### src/rtl/instr_fetch.sv
// Fetch stage: one word read per PC, returns PC+PC_STEP to the PC register, hands word+PC to decode.
// Latency 2 cycles IDLE->instr_valid on a first-cycle ack; decode stalls hold HOLD, redirects drop stale work.
module instr_fetch #(
   parameter logic [31:0] PC_STEP = 32'd4,
   parameter int unsigned TIMEOUT = 255
) (
   input  logic        clk,
   input  logic        rst_n,
   input  logic        enable,
   input  logic [31:0] pc_rdata,
   output logic [31:0] pc_wdata,
   output logic        pc_wren,
   output logic [31:0] mem_addr,
   output logic        mem_req,
   input  logic        mem_ack,
   input  logic [31:0] mem_rdata,
   output logic [31:0] instr_out,
   output logic [31:0] instr_pc,
   output logic        instr_valid,
   input  logic        instr_ready,
   input  logic        flush,
   output logic        fetch_err,
   output logic [31:0] fetch_count
);

   typedef enum logic [1:0] {IDLE, REQ, HOLD, ERR} state_t;

   localparam logic [15:0] TMO = 16'(TIMEOUT);

   state_t      state_q, state_d;
   logic [31:0] pc_wdata_q, pc_wdata_d;
   logic        pc_wren_q, pc_wren_d;
   logic [31:0] mem_addr_q, mem_addr_d;
   logic        mem_req_q, mem_req_d;
   logic [31:0] instr_out_q, instr_out_d;
   logic [31:0] instr_pc_q, instr_pc_d;
   logic        instr_valid_q, instr_valid_d;
   logic        fetch_err_q, fetch_err_d;
   logic [31:0] fetch_count_q, fetch_count_d;
   logic        discard_q, discard_d;
   logic [15:0] tmo_q, tmo_d;
   logic [15:0] tmo_inc;

   assign tmo_inc = tmo_q + 16'd1;

   // mem_addr_q doubles as the PC of the fetch in flight.
   always_comb begin
      state_d       = state_q;
      pc_wdata_d    = pc_wdata_q;
      pc_wren_d     = 1'b0;
      mem_addr_d    = mem_addr_q;
      mem_req_d     = mem_req_q;
      instr_out_d   = instr_out_q;
      instr_pc_d    = instr_pc_q;
      instr_valid_d = instr_valid_q;
      fetch_err_d   = fetch_err_q;
      fetch_count_d = fetch_count_q;
      discard_d     = discard_q;
      tmo_d         = tmo_q;
      case (state_q)
         IDLE: begin
            if (enable && !flush) begin
               mem_addr_d = pc_rdata;
               mem_req_d  = 1'b1;
               tmo_d      = 16'd0;
               state_d    = REQ;
            end
         end
         REQ: begin
            if (mem_ack) begin
               mem_req_d = 1'b0;
               tmo_d     = 16'd0;
               if (!discard_q && !flush) begin
                  instr_out_d   = mem_rdata;
                  instr_pc_d    = mem_addr_q;
                  instr_valid_d = 1'b1;
                  pc_wdata_d    = mem_addr_q + PC_STEP;
                  pc_wren_d     = 1'b1;
                  state_d       = HOLD;
               end else begin
                  discard_d = 1'b0;
                  state_d   = IDLE;
               end
            end else begin
               // A redirect cannot cancel the bus cycle; remember to drop its data instead.
               if (flush) discard_d = 1'b1;
               if (tmo_inc == TMO) begin
                  fetch_err_d = 1'b1;
                  mem_req_d   = 1'b0;
                  discard_d   = 1'b0;
                  state_d     = ERR;
               end else begin
                  tmo_d = tmo_inc;
               end
            end
         end
         HOLD: begin
            if (flush) begin
               instr_valid_d = 1'b0;
               state_d       = IDLE;
            end else if (instr_ready) begin
               instr_valid_d = 1'b0;
               fetch_count_d = fetch_count_q + 32'd1;
               state_d       = IDLE;
            end
         end
         default: begin
            mem_req_d     = 1'b0;
            instr_valid_d = 1'b0;
         end
      endcase
   end

   always_ff @(posedge clk) begin
      if (!rst_n) begin
         state_q       <= IDLE;
         pc_wdata_q    <= 32'd0;
         pc_wren_q     <= 1'b0;
         mem_addr_q    <= 32'd0;
         mem_req_q     <= 1'b0;
         instr_out_q   <= 32'd0;
         instr_pc_q    <= 32'd0;
         instr_valid_q <= 1'b0;
         fetch_err_q   <= 1'b0;
         fetch_count_q <= 32'd0;
         discard_q     <= 1'b0;
         tmo_q         <= 16'd0;
      end else begin
         state_q       <= state_d;
         pc_wdata_q    <= pc_wdata_d;
         pc_wren_q     <= pc_wren_d;
         mem_addr_q    <= mem_addr_d;
         mem_req_q     <= mem_req_d;
         instr_out_q   <= instr_out_d;
         instr_pc_q    <= instr_pc_d;
         instr_valid_q <= instr_valid_d;
         fetch_err_q   <= fetch_err_d;
         fetch_count_q <= fetch_count_d;
         discard_q     <= discard_d;
         tmo_q         <= tmo_d;
      end
   end

   // The PC register favours this port, so the strobe must yield to a redirect or PC init.
   assign pc_wren     = pc_wren_q && !flush && enable;
   assign pc_wdata    = pc_wdata_q;
   assign mem_addr    = mem_addr_q;
   assign mem_req     = mem_req_q;
   assign instr_out   = instr_out_q;
   assign instr_pc    = instr_pc_q;
   assign instr_valid = instr_valid_q;
   assign fetch_err   = fetch_err_q;
   assign fetch_count = fetch_count_q;

endmodule

### config.mk
export PLATFORM = asap7
export DESIGN_NAME = instr_fetch
export DESIGN_NICKNAME = d
export VERILOG_FILES = /design/src/rtl/instr_fetch.sv
export SDC_FILE = /design/constraint.sdc
export NUM_CORES = 1
export LEC_CHECK = 0
export BUFFER_PORTS_ARGS = -buffer_cell BUFx4_ASAP7_75t_R
export CORE_MARGIN = 0.75
export CORE_UTILIZATION = 40
export CORNER = WC
export CTS_BUF_LIST = BUFx16f_ASAP7_75t_R
export DETAILED_ROUTE_END_ITERATION = 10
export PLACE_DENSITY_LB_ADDON = 0.2
export REMOVE_ABC_BUFFERS = 1
export SYNTH_ARGS = -nofsm -noshare
export SYNTH_HDL_FRONTEND = slang
export SYNTH_SLANG_ARGS = --single-unit
### constraint.sdc
# times in ps, capacitances in fF
create_clock -name clk -period 1360 [get_ports clk]
set_input_delay 136 -clock clk [delete_from_list [all_inputs] [get_ports clk]]
set_output_delay 136 -clock clk [all_outputs]
set_load 5 [all_outputs]
### asap7_excerpts/config.mk
# Some lines of asap7/config.mk
# A value set with ?= is a default, which the design's own settings replace.
export DONT_USE_CELLS          = *x1p*_ASAP7* *xp*_ASAP7*
export DONT_USE_CELLS          += SDF* ICG*
export PLACE_DENSITY ?= 0.60
export MIN_ROUTING_LAYER       ?= M2
export MIN_CLK_ROUTING_LAYER   ?= M4
export MAX_ROUTING_LAYER       ?= M7
### asap7_excerpts/tech.lef
# Some lines of asap7/lef/asap7_tech_1x_201209.lef
LAYER M1
  TYPE ROUTING ;
  DIRECTION VERTICAL ;
  PITCH 0.036 ;
  WIDTH 0.018 ;
END M1
LAYER M2
  TYPE ROUTING ;
  DIRECTION HORIZONTAL ;
  WIDTH 0.018 ;
  PITCH 0.045 0.036 ;
END M2
LAYER M3
  TYPE ROUTING ;
  DIRECTION VERTICAL ;
  PITCH 0.036 ;
  WIDTH 0.018 ;
END M3
LAYER M4
  TYPE ROUTING ;
  DIRECTION HORIZONTAL ;
  PITCH 0.048 ;
  WIDTH 0.024 ;
END M4
LAYER M5
  TYPE ROUTING ;
  DIRECTION VERTICAL ;
  PITCH 0.048 ;
  WIDTH 0.024 ;
END M5
LAYER M6
  TYPE ROUTING ;
  DIRECTION HORIZONTAL ;
  PITCH 0.064 ;
  WIDTH 0.032 ;
END M6
LAYER M7
  TYPE ROUTING ;
  DIRECTION VERTICAL ;
  PITCH 0.064 ;
  WIDTH 0.032 ;
  TYPE ROUTING ;
  DIRECTION VERTICAL ;
END M7
# Some lines of asap7/lef/asap7sc7p5t_28_R_1x_220121a.lef
SITE asap7sc7p5t
  CLASS CORE ;
  SIZE 0.054 BY 0.270 ;
END asap7sc7p5t
### asap7_excerpts/setRC.tcl
# Some lines of asap7/setRC.tcl
# Resistance in kohm and capacitance in fF, per um of wire. Final timing uses extracted values instead.
set_layer_rc -layer M2 -resistance 4.62311E-02 -capacitance 1.84542E-01
set_layer_rc -layer M3 -resistance 3.63251E-02 -capacitance 1.53955E-01
set_layer_rc -layer M4 -resistance 2.03083E-02 -capacitance 1.89434E-01
set_layer_rc -layer M5 -resistance 1.93005E-02 -capacitance 1.71593E-01
set_layer_rc -layer M6 -resistance 1.18619E-02 -capacitance 1.76146E-01
set_layer_rc -layer M7 -resistance 1.25311E-02 -capacitance 1.47030E-01
set_wire_rc -signal -resistance 3.23151E-02 -capacitance 1.73323E-01
set_wire_rc -clock -resistance 5.13971E-02 -capacitance 1.44549E-01
### asap7_excerpts/cells.lib
/* An excerpt, not the whole library; the values are those that the flow read. Cells: for some kinds
   of gate, the type with the most total area after synthesis (run 1). Some cells of the worst setup
   path after synthesis (run 1) are included. Some of that path's arcs have their delay table, in
   full. All files have the units and conditions of the first. Other cells, attributes and tables
   are omitted. */
/* asap7/lib/NLDM/asap7sc7p5t_INVBUF_RVT_SS_nldm_220122.lib.gz */
library (asap7sc7p5t_INVBUF_RVT_SS_nldm_211120) {
  delay_model : table_lookup;
  capacitive_load_unit (1,ff);
  leakage_power_unit : "1pW";
  time_unit : "1ps";
  voltage_unit : "1V";
  nom_temperature : 100;
  nom_voltage : 0.63;
  operating_conditions (PVT_0P63V_100C) {
    process : 1;
    temperature : 100;
    voltage : 0.63;
  }
  lu_table_template (delay_template_7x7_x1) {
    variable_1 : input_net_transition;
    variable_2 : total_output_net_capacitance;
  }
  cell (BUFx2_ASAP7_75t_R) {
    area : 0.0729;
    leakage_power () {
      value : 1885.9;
    }
    pin (Y) {
      direction : output;
      function : "A";
    }
    pin (A) {
      direction : input;
      capacitance : 0.5065;
    }
  }
  cell (BUFx3_ASAP7_75t_R) {
    area : 0.08748;
    pin (Y) {
      direction : output;
      function : "A";
      timing () {
        related_pin : "A";
        timing_sense : positive_unate;
        timing_type : combinational;
        cell_fall (delay_template_7x7_x1) {
          index_1 ("5, 10, 20, 40, 80, 160, 320");
          index_2 ("1.44, 2.88, 5.76, 11.52, 23.04, 46.08, 92.16");
          values ( \
            "24.8193, 28.1881, 33.8516, 43.8214, 62.7618, 100.097, 174.548", \
            "26.432, 29.8185, 35.4588, 45.4512, 64.3912, 101.754, 176.216", \
            "30.0864, 33.4763, 39.1304, 49.1311, 68.0859, 105.434, 179.877", \
            "37.0392, 40.4033, 46.0787, 56.0753, 74.8951, 112.239, 186.67", \
            "47.6339, 51.3206, 57.2445, 67.4644, 86.3942, 123.388, 197.774", \
            "61.529, 65.5229, 72.0153, 82.5057, 101.724, 138.992, 212.794", \
            "79.2514, 83.8899, 91.0093, 102.165, 121.673, 158.937, 233.361" \
          );
        }
      }
    }
    pin (A) {
      direction : input;
      capacitance : 0.587707;
    }
  }
  cell (INVx1_ASAP7_75t_R) {
    area : 0.04374;
    pin (Y) {
      direction : output;
      function : "!A";
      timing () {
        related_pin : "A";
        timing_sense : negative_unate;
        timing_type : combinational;
        cell_fall (delay_template_7x7_x1) {
          index_1 ("5, 10, 20, 40, 80, 160, 320");
          index_2 ("0.72, 1.44, 2.88, 5.76, 11.52, 23.04, 46.08");
          values ( \
            "8.10077, 11.6397, 18.61, 32.5206, 60.4052, 116.053, 227.272", \
            "10.0385, 13.475, 20.5114, 34.4091, 62.2385, 117.783, 229.035", \
            "13.3213, 17.2632, 24.2587, 38.2193, 66.037, 121.527, 232.688", \
            "17.9629, 23.5335, 31.9242, 45.8725, 73.6283, 129.002, 240.03", \
            "24.2246, 32.2549, 44.0278, 61.344, 89.3587, 144.255, 254.776", \
            "32.7812, 43.8698, 60.0924, 84.6722, 119.795, 176.055, 286.655", \
            "43.8774, 59.4999, 82.2933, 116.631, 166.354, 236.966, 349.355" \
          );
        }
      }
    }
    pin (A) {
      direction : input;
      capacitance : 0.578766;
    }
  }
}
/* asap7/lib/NLDM/asap7sc7p5t_OA_RVT_SS_nldm_211120.lib.gz */
library (asap7sc7p5t_OA_RVT_SS_nldm_211120) {
  cell (OA211x2_ASAP7_75t_R) {
    area : 0.11664;
    leakage_power () {
      value : 2244.72;
    }
    pin (Y) {
      direction : output;
      function : "(A1 * B * C) + (A2 * B * C)";
    }
    pin (A1) {
      direction : input;
      capacitance : 0.452518;
    }
    pin (A2) {
      direction : input;
      capacitance : 0.481403;
    }
    pin (B) {
      direction : input;
      capacitance : 0.364942;
    }
    pin (C) {
      direction : input;
      capacitance : 0.375156;
    }
  }
}
/* asap7/lib/NLDM/asap7sc7p5t_SEQ_RVT_SS_nldm_220123.lib */
library (asap7sc7p5t_SEQ_RVT_SS_nldm_220123) {
  cell (DFFHQNx1_ASAP7_75t_R) {
    area : 0.2916;
    leakage_power () {
      value : 3148.24;
    }
    pin (QN) {
      direction : output;
      function : "IQN";
    }
    pin (CLK) {
      direction : input;
      capacitance : 0.446638;
    }
    pin (D) {
      direction : input;
      capacitance : 0.524726;
    }
    ff (IQN,IQNN) {
      clocked_on : "CLK";
      next_state : "!D";
    }
  }
}
/* asap7/lib/NLDM/asap7sc7p5t_SIMPLE_RVT_SS_nldm_211120.lib.gz */
library (asap7sc7p5t_SIMPLE_RVT_SS_nldm_211120) {
  lu_table_template (delay_template_7x7_x1) {
    variable_1 : input_net_transition;
    variable_2 : total_output_net_capacitance;
  }
  cell (NAND2x1_ASAP7_75t_R) {
    area : 0.08748;
    leakage_power () {
      value : 1019.9;
    }
    pin (Y) {
      direction : output;
      function : "(!A) + (!B)";
    }
    pin (A) {
      direction : input;
      capacitance : 0.924899;
    }
    pin (B) {
      direction : input;
      capacitance : 0.924444;
    }
  }
  cell (OR5x1_ASAP7_75t_R) {
    area : 0.11664;
    pin (Y) {
      direction : output;
      function : "(A) + (B) + (C) + (D) + (E)";
      timing () {
        related_pin : "C";
        timing_sense : positive_unate;
        timing_type : combinational;
        cell_fall (delay_template_7x7_x1) {
          index_1 ("5, 10, 20, 40, 80, 160, 320");
          index_2 ("0.72, 1.44, 2.88, 5.76, 11.52, 23.04, 46.08");
          values ( \
            "67.2311, 74.3255, 85.5181, 103.583, 134.48, 191.606, 303.324", \
            "68.2751, 75.3588, 86.5638, 104.606, 135.54, 192.641, 304.344", \
            "70.1291, 77.1945, 88.3659, 106.487, 137.389, 194.478, 306.2", \
            "73.5133, 80.5999, 91.7795, 109.844, 140.758, 197.896, 309.604", \
            "80.0134, 87.1486, 98.3086, 116.329, 147.309, 204.452, 316.158", \
            "89.2119, 96.6654, 108.36, 126.848, 158.507, 215.865, 327.598", \
            "103.04, 110.902, 123.088, 142.452, 174.522, 232.659, 344.902" \
          );
        }
      }
    }
    pin (A) {
      direction : input;
      capacitance : 0.483058;
    }
    pin (B) {
      direction : input;
      capacitance : 0.434739;
    }
    pin (C) {
      direction : input;
      capacitance : 0.433194;
    }
    pin (D) {
      direction : input;
      capacitance : 0.434474;
    }
    pin (E) {
      direction : input;
      capacitance : 0.47167;
    }
  }
}
# Cells and area after synthesis (run 1), for the excerpt's cell types
# synth_cell_usage
cell,n,area_um2
DFFHQNx1,181,52.780
BUFx2,177,12.903
OA211x2,109,12.714
NAND2x1,98,8.573
INVx1,181,7.917
OR5x1,12,1.400
BUFx3,2,0.175
other types (17),312,30.910
total,1072,127.371

# Slew, load and delay along the worst setup path after synthesis (run 1)
# No wires, ideal clock.
# synth_path_start
path_kind,input to register
port_arrival_ps,136.0
# synth_arcs
cell,arc,edge_in_out,input_slew_ps,output_load_fF,arc_delay_ps
INVx1,A->Y,rise->fall,0.0,1.50,10.1
OR5x1,E->Y,fall->fall,17.1,4.00,98.4
OR5x1,C->Y,fall->fall,59.5,2.47,91.8
OR5x1,D->Y,fall->fall,44.9,2.00,88.0
BUFx3,A->Y,fall->fall,40.1,6.25,47.0
OR4x1,B->Y,fall->fall,28.3,0.77,58.4
XNOR2x2,B->Y,fall->rise,23.7,0.49,44.4
AND2x2,B->Y,rise->rise,15.4,0.52,27.8
# synth_path_end
t_arrival_ps,601.8
t_required_ps,1331.9
slack_ps,730.1

==> impl_metrics.toml, run 1 <==
[detailed_routing]
drc = 0
via_per_inst = 6.64
num_vias = 8596
wire_per_inst_um = 1.95
wl_m2_um = 1000
ant_nets = 0
dr.pass1.iters = 4
drtIter0Drc = 167
postRouteWirelength_um = 2520
dr_wl_m4_um = 290
route.m3.wl_um = 1120

[pwr]
pwr-share-comb_pct = 11.6
p_seq_share_pct = 46.9
power_density_nw_per_um2 = 1920
p_clk_share_pct = 41.5
switching_share_pct = 24.0
ir_drop_mv = 1.13
internal_power_uw = 215
power.leakage_uw = 2.37
p_sw_uw = 68.6

[sta]
finalCriticalPeriod_ps = 693
drv_slew = 0
relSlewSlack_pct = 10.8
setup_viol = 0
period_share_pct = 50.9
hold_violations = 0
clock_skew_ps = 7.63
fmax_mhz = 1440
fin_tns_setup_ps = 0
rsz0062_at_grt = "no"
worst_slew_pin_slew_ps = 285

[synth]
syn_area_sq_um = 127
synth.yosys.seq_area_share_pct = 41.4
synth_top_area_cell = "DFFHQNx1"
synth_top_area_share_pct = 41.4
ys_types = 24
ys_ff_latch = 181
synth_top_flop_cell = "DFFHQNx1"
netlist_top_cells_area = "DFFHQNx1 (41%), BUFx2 (10%), OA211x2 (10%)"
ys_async_sr_fraction_pct = 0
synthCells = 1072
syn_avg_cell_area_sq_um = 0.119
synth_warnings = 1

[floorplanning]
io-pin-count = 234
die_area_sq_um = 374
die_y_um = 19.3
rows = 65
die_w_um = 19.3
start_util_pct = 40.7
core-area_sq_um = 313

[cts]
clkTransAtPathRegs_ps = 18
clock-sinks = 181
cts_root_buffer = "BUFx16f"
postCtsSetupBuffers = 0
cts_tree = "done"
cts_resized = 0
clock_path_buffers = 2
clock_latency_ps = 84
cts_buffers = 17
hold_buffers = 0
htreeDepth = 4

[grt]
grt_max_degree = 96
grt_pass1_wl_um = 3890
grt.overflow.total = 0
grt.total_usage_pct = 8.19
grt_pass1_vias = 7962

[place]
gp_congestion = 0.547
place_area_sq_um = 143
dpl.hpwl_um = 1780
port_buffers = 233

[run_status]
outcome = "complete, no violations"

[layout]
num_antenna_cells = 0
fillers = 1659
final_cell_area_sq_um = 149
layout_commonest_cell = "BUFx4"
drive_gt1_share_pct = 43.8
nets = 1221
layout_common_cells = "BUFx4 (232), INVx1 (185), DFFHQNx1 (181), OA211x2 (109), NAND2x1 (98)"
syn_to_final_growth_pct = 16.9

[worst_setup_path]
crit_family = "simple AND/OR/NAND/NOR gates"
crit_buf_inv = 1
slowest_stage = "OR5x1"
critPathRequiredTime_ps = 1419
cp.arrival_ps = 752
crit_path_max_incr_delay_ps = 132
endpoint_kind = "register"
critPathMaxFanout = 13
cpMostUsedCell = "OR5x1"
crit_chain = "INVx2 > OR5x1 > OR5x1 > OR5x1 > OR5x1 > OAI21x1 > AND3x1"
crit_type = "reg -> reg"
cp-start-kind = "register"

[min_path]
hp-class = "reg -> reg"

[job]
max-cap-violations = 0
==> worst min-delay path: stages (launching register included) <==
cell and delay [ps]:
DFFHQNx1 70, INVx1 15, AO32x1 30
==> cell type report <==
type,instances,area (sq um),area share [%]
multi-input combinational,530,53.5,36.0
sequential,181,52.8,35.4
timing repair buffer,239,24.4,16.4
inverter,182,7.98,5.36
clock buffer,17,5.45,3.66
tap,130,3.79,2.55
clock inverter,15,0.948,0.636
==> state kept, by name, indices dropped and copies added (netlist names) <==
register and cells:
discard_q 1, instr_pc 30, pc_wdata 32, state_q 2, tmo_q 16, fetch_count 32
mem_req 1, mem_addr 32, pc_wren_q 1, instr_valid 1, instr_out 32, fetch_err 1
==> path summary, 6_finish.rpt <==
check | startpoint | end | slack (ps) | cells after the start
max reg2reg | state_q[0] | fetch_count[25] | 667 | 7
min | pc_wdata[23] | pc_wdata[23] | 96 | 2
min reg2reg | pc_wdata[23] | pc_wdata[23] | 96 | 2
max | state_q[0] | fetch_count[25] | 667 | 7
==> stage by stage <==
| step | utilization [%] | setup WS, ps | hold slack, ps | std cells | total power [uW] |
|---|---|---|---|---|---|
| detailed placement | 45.6 | 623 | 95.1 | 1262 | 171 |
| global placement | 45.6 | 625 | 95.7 | 1262 | 171 |
| CTS | 47.6 | 665 | 96.0 | 1294 | 289 |
| floorplan | - | 394 | 98.3 | 893 | 158 |
| finish | 47.6 | 667 | 96.2 | 1294 | 286 |
| global route | 47.6 | 645 | 99.7 | 1294 | 294 |
==> per-layer routing <==
layer  up-vias  global-route usage, %  share of wire, %
M4         136                   4.61                12
M6           0                      0                 0
M1        3517                      -                 -
M2        4504                   17.9                40
M3         439                   15.1                44
M5           0                   2.79               4.2
M7           -                      0                 0
==> cells in the mapped netlist (all sizes together) (8+ instances only) <==
cell type,n
OA211,109
NAND2,98
INV,182
OR5,12
OR3,33
OR2,45
AO21,31
OA21,21
DFFHQN,181
BUF,179
AND3,43
XNOR2,24
OR4,23
NOR2,8
AND2,42
OAI21,22
AO32,8
==> cells by family after synthesis <==
kind of cell | Yosys count | synth area share (%)
xor+xnor | 24 | 3.02
flops | 181 | 41.4
simple gates | 308 | 21.8
compound gates | 198 | 17.2
buf+inv | 361 | 16.5
==> power by group through the flow <==
stage,sequential [uW],clock (uW),combinational (uW)
finish,134,119,33.1
floorplan,137,0,20.5
detailed placement,138,0,33.2
global route,134,125,34.6
CTS,134,121,33.3
global placement,138,0,33.2
(Power assumes the default switching activity.)
==> run 2: changes to the inputs <==
==> constraint.sdc (replaced) <==
# times in ps, capacitances in fF
create_clock -name clk -period 700 [get_ports clk]
set_input_delay 70 -clock clk [delete_from_list [all_inputs] [get_ports clk]]
set_output_delay 70 -clock clk [all_outputs]
set_load 5 [all_outputs]
==> run 2 against run 1 <==
Compared with the run above: combinational power increased by 91%; cell count increased by 0.93%; clock skew grew 1.9 ps; non-clock buffer count rose by 12; sequential power is 93% higher; clock power rose by 120%; global-route usage increased by 0.20 points; largest power group unchanged.
==> impl_metrics.toml, run 2 (synthesized netlist as in run 1, its figures left out) <==
[run_status]
outcome = "complete, no violations"

[grt]
top_usage_layer = "M2"
use_m3_pct = 15.7
use_m4_pct = 4.17
grt_pass1_wl_um = 4000
grt.overflow.total = 0
grt.total_usage_pct = 8.39
grt_pass1_vias = 8043
m2_usage_pct = 19.2
grt_max_degree = 60

[detailed_routing]
ant_nets = 0
dr.pass1.iters = 4
wire_per_inst_um = 1.98
via_per_inst = 6.55
drtIter0Drc = 222
num_vias = 8550
drc = 0
postRouteWirelength_um = 2590

[cts]
clock-sinks = 181
cts_tree = "done"
clock_latency_ps = 86
postCtsSetupBuffers = 0
hold_buffers = 0
htreeDepth = 4
cts_resized = 0
clkTransAtPathRegs_ps = 19
clock_path_buffers = 2
cts_buffers = 17
cts_root_buffer = "BUFx16f"

[worst_setup_path]
rrSetupSlack_ps = 112
worst_r2r_endpoint = "fetch_count[23]"
crit_chain = "INVx2 > OR5x1 > OR5x1 > OR5x1 > BUFx2 > OR4x1 > NAND2x1 > AND3x1"
timing.rr.start = "state_q[0]"
critPathRequiredTime_ps = 759
cpMostUsedCell = "OR5x1"
crit_path_max_incr_delay_ps = 102
crit_type = "reg -> reg"
crit_buf_inv = 2
r2r_cells = 8
cp.arrival_ps = 647
cp-start-kind = "register"
endpoint_kind = "register"
critPathMaxFanout = 8
slowest_stage = "OR5x1"
crit_family = "simple AND/OR/NAND/NOR gates"

[layout]
multi_input_area_sq_um = 53.5
drive_gt1_share_pct = 44.6
num_antenna_cells = 0
nets = 1233
layout_commonest_cell = "BUFx4"
register_area_sq_um = 52.8
syn_to_final_growth_pct = 18.9
fillers = 1640
final_cell_area_sq_um = 151
layout_common_cells = "BUFx4 (232), INVx1 (183), DFFHQNx1 (181), OA211x2 (109), NAND2x1 (98)"

[pwr]
ir_drop_mv = 2.30
power.leakage_uw = 2.41
power_density_nw_per_um2 = 3830

[floorplanning]
io-pin-count = 234
die_area_sq_um = 374
start_util_pct = 40.7
die_w_um = 19.3
die_y_um = 19.3
core-area_sq_um = 313
rows = 65

[place]
gp_congestion = 0.554
place_area_sq_um = 144
dpl.hpwl_um = 1860
port_buffers = 233

[sta]
worst_slew_pin_slew_ps = 195
hold_violations = 0
fmax_mhz = 1700
setup_viol = 0
relSlewSlack_pct = 39.0
finalCriticalPeriod_ps = 588
rsz0062_at_grt = "no"
clock_skew_ps = 9.58
period_share_pct = 84.0
drv_slew = 0
fin_tns_setup_ps = 0

[min_path]
hold_start = "mem_ack"
holdPathEnd = "discard_q"
hp-class = "in -> reg"
whs_path_depth = 3

[job]
max-cap-violations = 0
-- run 2: area by class of cell --
| cell class | count | area share [%] |
|---|---|---|
| Tap cell | 130 | 2.50 |
| Clock inverter | 13 | 1.15 |
| Timing Repair Buffer | 251 | 16.8 |
| Inverter | 182 | 5.27 |
| Sequential cell | 181 | 34.9 |
| Multi-Input combinational cell | 530 | 35.4 |
| Clock buffer | 19 | 4.03 |
-- run 2: where the power goes --
group,internal (uW),total [uW],switching (uW)
sequential,252,259,6.97
clock,152,257,105
combinational,30.5,63.3,31.1
-- run 2: how the worst max path moves through the flow --
| stage | startpoint | to | slack (ps) | cells after the start |
|---|---|---|---|---|
| finish | state_q[0] | fetch_count[23] | 112 | 8 |
| CTS | state_q[0] | fetch_count[23] | 105 | 8 |
| global route | state_q[0] | fetch_count[29] | 92 | 7 |
| global placement | instr_ready | fetch_count[22] | 94 | 9 |
| detailed placement | instr_ready | fetch_count[23] | 89 | 9 |
| floorplan | state_q[0] | pc_wdata[29] | -266 | 6 |
-- run 2: through the flow --
step | total power [uW] | std cells | utilization (%) | hold WS [ps] | setup WS [ps]
finish | 580 | 1306 | 48.4 | 38.6 | 112
global route | 595 | 1306 | 48.4 | 34.0 | 91.6
CTS | 584 | 1306 | 48.4 | 32.3 | 105
detailed placement | 330 | 1274 | 45.9 | 96.1 | 89.3
global placement | 330 | 1274 | 45.9 | 95.9 | 93.6
floorplan | 305 | 893 | - | 72.9 | -266
-- run 2: per-layer routing --
metal / part of all wire (%) / up-vias / wire length, um
M1: - / 3541 / -
M2: 41 / 4475 / 1070
M3: 45 / 416 / 1160
M4: 10 / 118 / 264
M5: 3.4 / 0 / 89
M6: 0 / 0 / 0
M7: 0 / - / 0
-- run 2: worst register-to-register path: stages, from the launching register on --
cell and delay, ps:
DFFHQNx1 84, INVx2 27, OR5x1 75, OR5x1 94, OR5x1 103, BUFx2 59
OR4x1 66, NAND2x1 19, AND3x1 38
==> run 3: changes to the inputs <==
==> constraint.sdc (replaced) <==
# times in ps, capacitances in fF
create_clock -name clk -period 480 [get_ports clk]
set_input_delay 48 -clock clk [delete_from_list [all_inputs] [get_ports clk]]
set_output_delay 48 -clock clk [all_outputs]
set_load 5 [all_outputs]
==> run 3 against run 2 <==
Compared with the run above: the run now ends with negative setup slack unresolved; worst hold slack got worse by 25 ps; combinational power increased by 61%; count of clock-buffer cells in the layout decreased by 1; clock power grew 42%; via count increased by 5.9%; sequential cell count unchanged; critical path type unchanged.
==> impl_metrics.toml, run 3 (synthesized netlist as in run 1, its figures left out) <==
[run_status]
outcome = "finished, violations left"
violations = "negative setup slack"

[floorplanning]
io-pin-count = 234
start_util_pct = 40.7
die_y_um = 19.3
rows = 65
core-area_sq_um = 313
die_area_sq_um = 374
die_w_um = 19.3

[detailed_routing]
postRouteWirelength_um = 2670
drc = 0
via_per_inst = 6.43
drtIter0Drc = 169
route.m3.wl_um = 1250
wire_per_inst_um = 1.89
num_vias = 9057
ant_nets = 0
wl_m2_um = 1060
dr_wl_m4_um = 269
dr.pass1.iters = 4

[worst_setup_path]
critPathMaxFanout = 7
crit_type = "reg -> reg"
crit_path_start = "state_q[0]"
timing.rr.start = "state_q[0]"
cp.arrival_ps = 616
rrSetupSlack_ps = -77
worst_r2r_endpoint = "fetch_count[27]"
cp-start-kind = "register"
slowest_stage = "OR5x1"
crit_chain = "INVx2 > OR5x1 > OR5x1 > OR5x1 > OR5x1 > OAI21x1 > AND3x1"
cpMostUsedCell = "OR5x1"
critPathRequiredTime_ps = 539
endpoint_kind = "register"
crit_path_max_incr_delay_ps = 105
r2r_cells = 7

[layout]
layout_commonest_cell = "BUFx4"
fin_util_pct = 51.0
syn_to_final_growth_pct = 25.2
nets = 1336
final_cell_area_sq_um = 159
drive_gt1_share_pct = 49.2
layout_common_cells = "BUFx4 (232), INVx1 (182), DFFHQNx1 (181), OA211x2 (109), BUFx2 (99)"
num_antenna_cells = 0

[cts]
cts_root_buffer = "BUFx16f"
htreeDepth = 4
cts_tree = "done"
cts_buffers = 17
clock-sinks = 181
clock_latency_ps = 86
clock_path_buffers = 2
clkTransAtPathRegs_ps = 19

[pwr]
power.leakage_uw = 2.60
power_density_nw_per_um2 = 5280
switching_share_pct = 25.0
pwr-share-comb_pct = 12.1
p_sw_uw = 210
p_seq_share_pct = 44.3
ir_drop_mv = 3.37
p_clk_share_pct = 43.5
internal_power_uw = 628

[place]
gp_congestion = 0.555
place_area_sq_um = 150
port_buffers = 233
dpl.hpwl_um = 1980

[sta]
hold_violations = 0
hold_slack_ps = 14.0
drv_slew = 0
fmax_mhz = 1800
clock_skew_ps = 8.08
setup_viol = 29
period_share_pct = 116
finalCriticalPeriod_ps = 557
rsz0062_at_grt = "yes"
relSlewSlack_pct = 36.1
setup_ws_ps = -76.9
worst_slew_pin_slew_ps = 205

[grt]
grt_max_degree = 91
grt.overflow.total = 0
grt.total_usage_pct = 8.81
grt_pass1_vias = 8704
grt_pass1_wl_um = 4200

[job]
max-cap-violations = 0

[min_path]
holdPathEnd = "discard_q"
whs_path_depth = 3
hp-class = "in -> reg"
hold_start = "mem_ack"
==> run 3: cell count changes in the layout (fill, tap and decap cells not counted), sizes merged <==
cell / previous run / this run
BUF: 270 / 372
INV: 192 / 193
==> run 3: how the worst max path moves through the flow <==
stage	endpoint	depth (start not counted)
final	fetch_count[27]	7
after global routing	fetch_count[28]	8
after CTS	fetch_count[28]	8
after detailed placement	fetch_count[29]	8
after global placement	fetch_count[27]	8
after floorplan	pc_wdata[29]	6
==> run 3: layout make-up <==
| type | count | area, sq um |
|---|---|---|
| clock inverter | 14 | 1.85 |
| inverter | 182 | 7.98 |
| clock buffer | 18 | 5.77 |
| fill | 1641 | 153 |
| tap | 130 | 3.79 |
| multi-input combinational | 530 | 53.6 |
| timing repair buffer | 354 | 33.6 |
| sequential | 181 | 52.8 |
==> run 3: power by group through the flow <==
stage	clock network [uW]	logic, uW	registers, uW
floorplan	0	56.2	387
global placement	0	102	383
detailed placement	0	102	383
CTS	372	103	373
global route	384	107	373
finish	366	102	373
==> run 3: critical path, delay by kind of cell, from the launching register on <==
kind                   cells  cell delay [ps]
and+or+nand+nor            5              402
DFF                        1               84
buffers and inverters      1               16
AOI/OAI and AO/OA          1               30
==> run 3: metal layers <==
metal	vias to the layer above	share of wire [%]	GRT usage (%)
M7	-	0	0
M6	0	0	0
M4	114	10	4.57
M3	439	47	17.3
M1	3747	-	-
M5	0	3.5	2.21
M2	4757	40	19.1
==> run 3: through the flow <==
stage               setup WS [ps]  cells  power, uW  TNS, ps
detailed placement          -98.5   1367        485    -1487
global placement            -90.9   1367        485    -1340
CTS                         -81.8   1406        848    -1133
global route                -94.9   1409        863    -1603
floorplan                    -486    893        444   -47066
finish                      -76.9   1409        841     -999
==> run 3: repair_timing <==
action	in CTS	in global routing
setup endpoints to repair	43	59
gates resized for setup	10	7
setup buffers	7	5
cloned	0	0
pin swaps	27	5
hold buffers	0	0
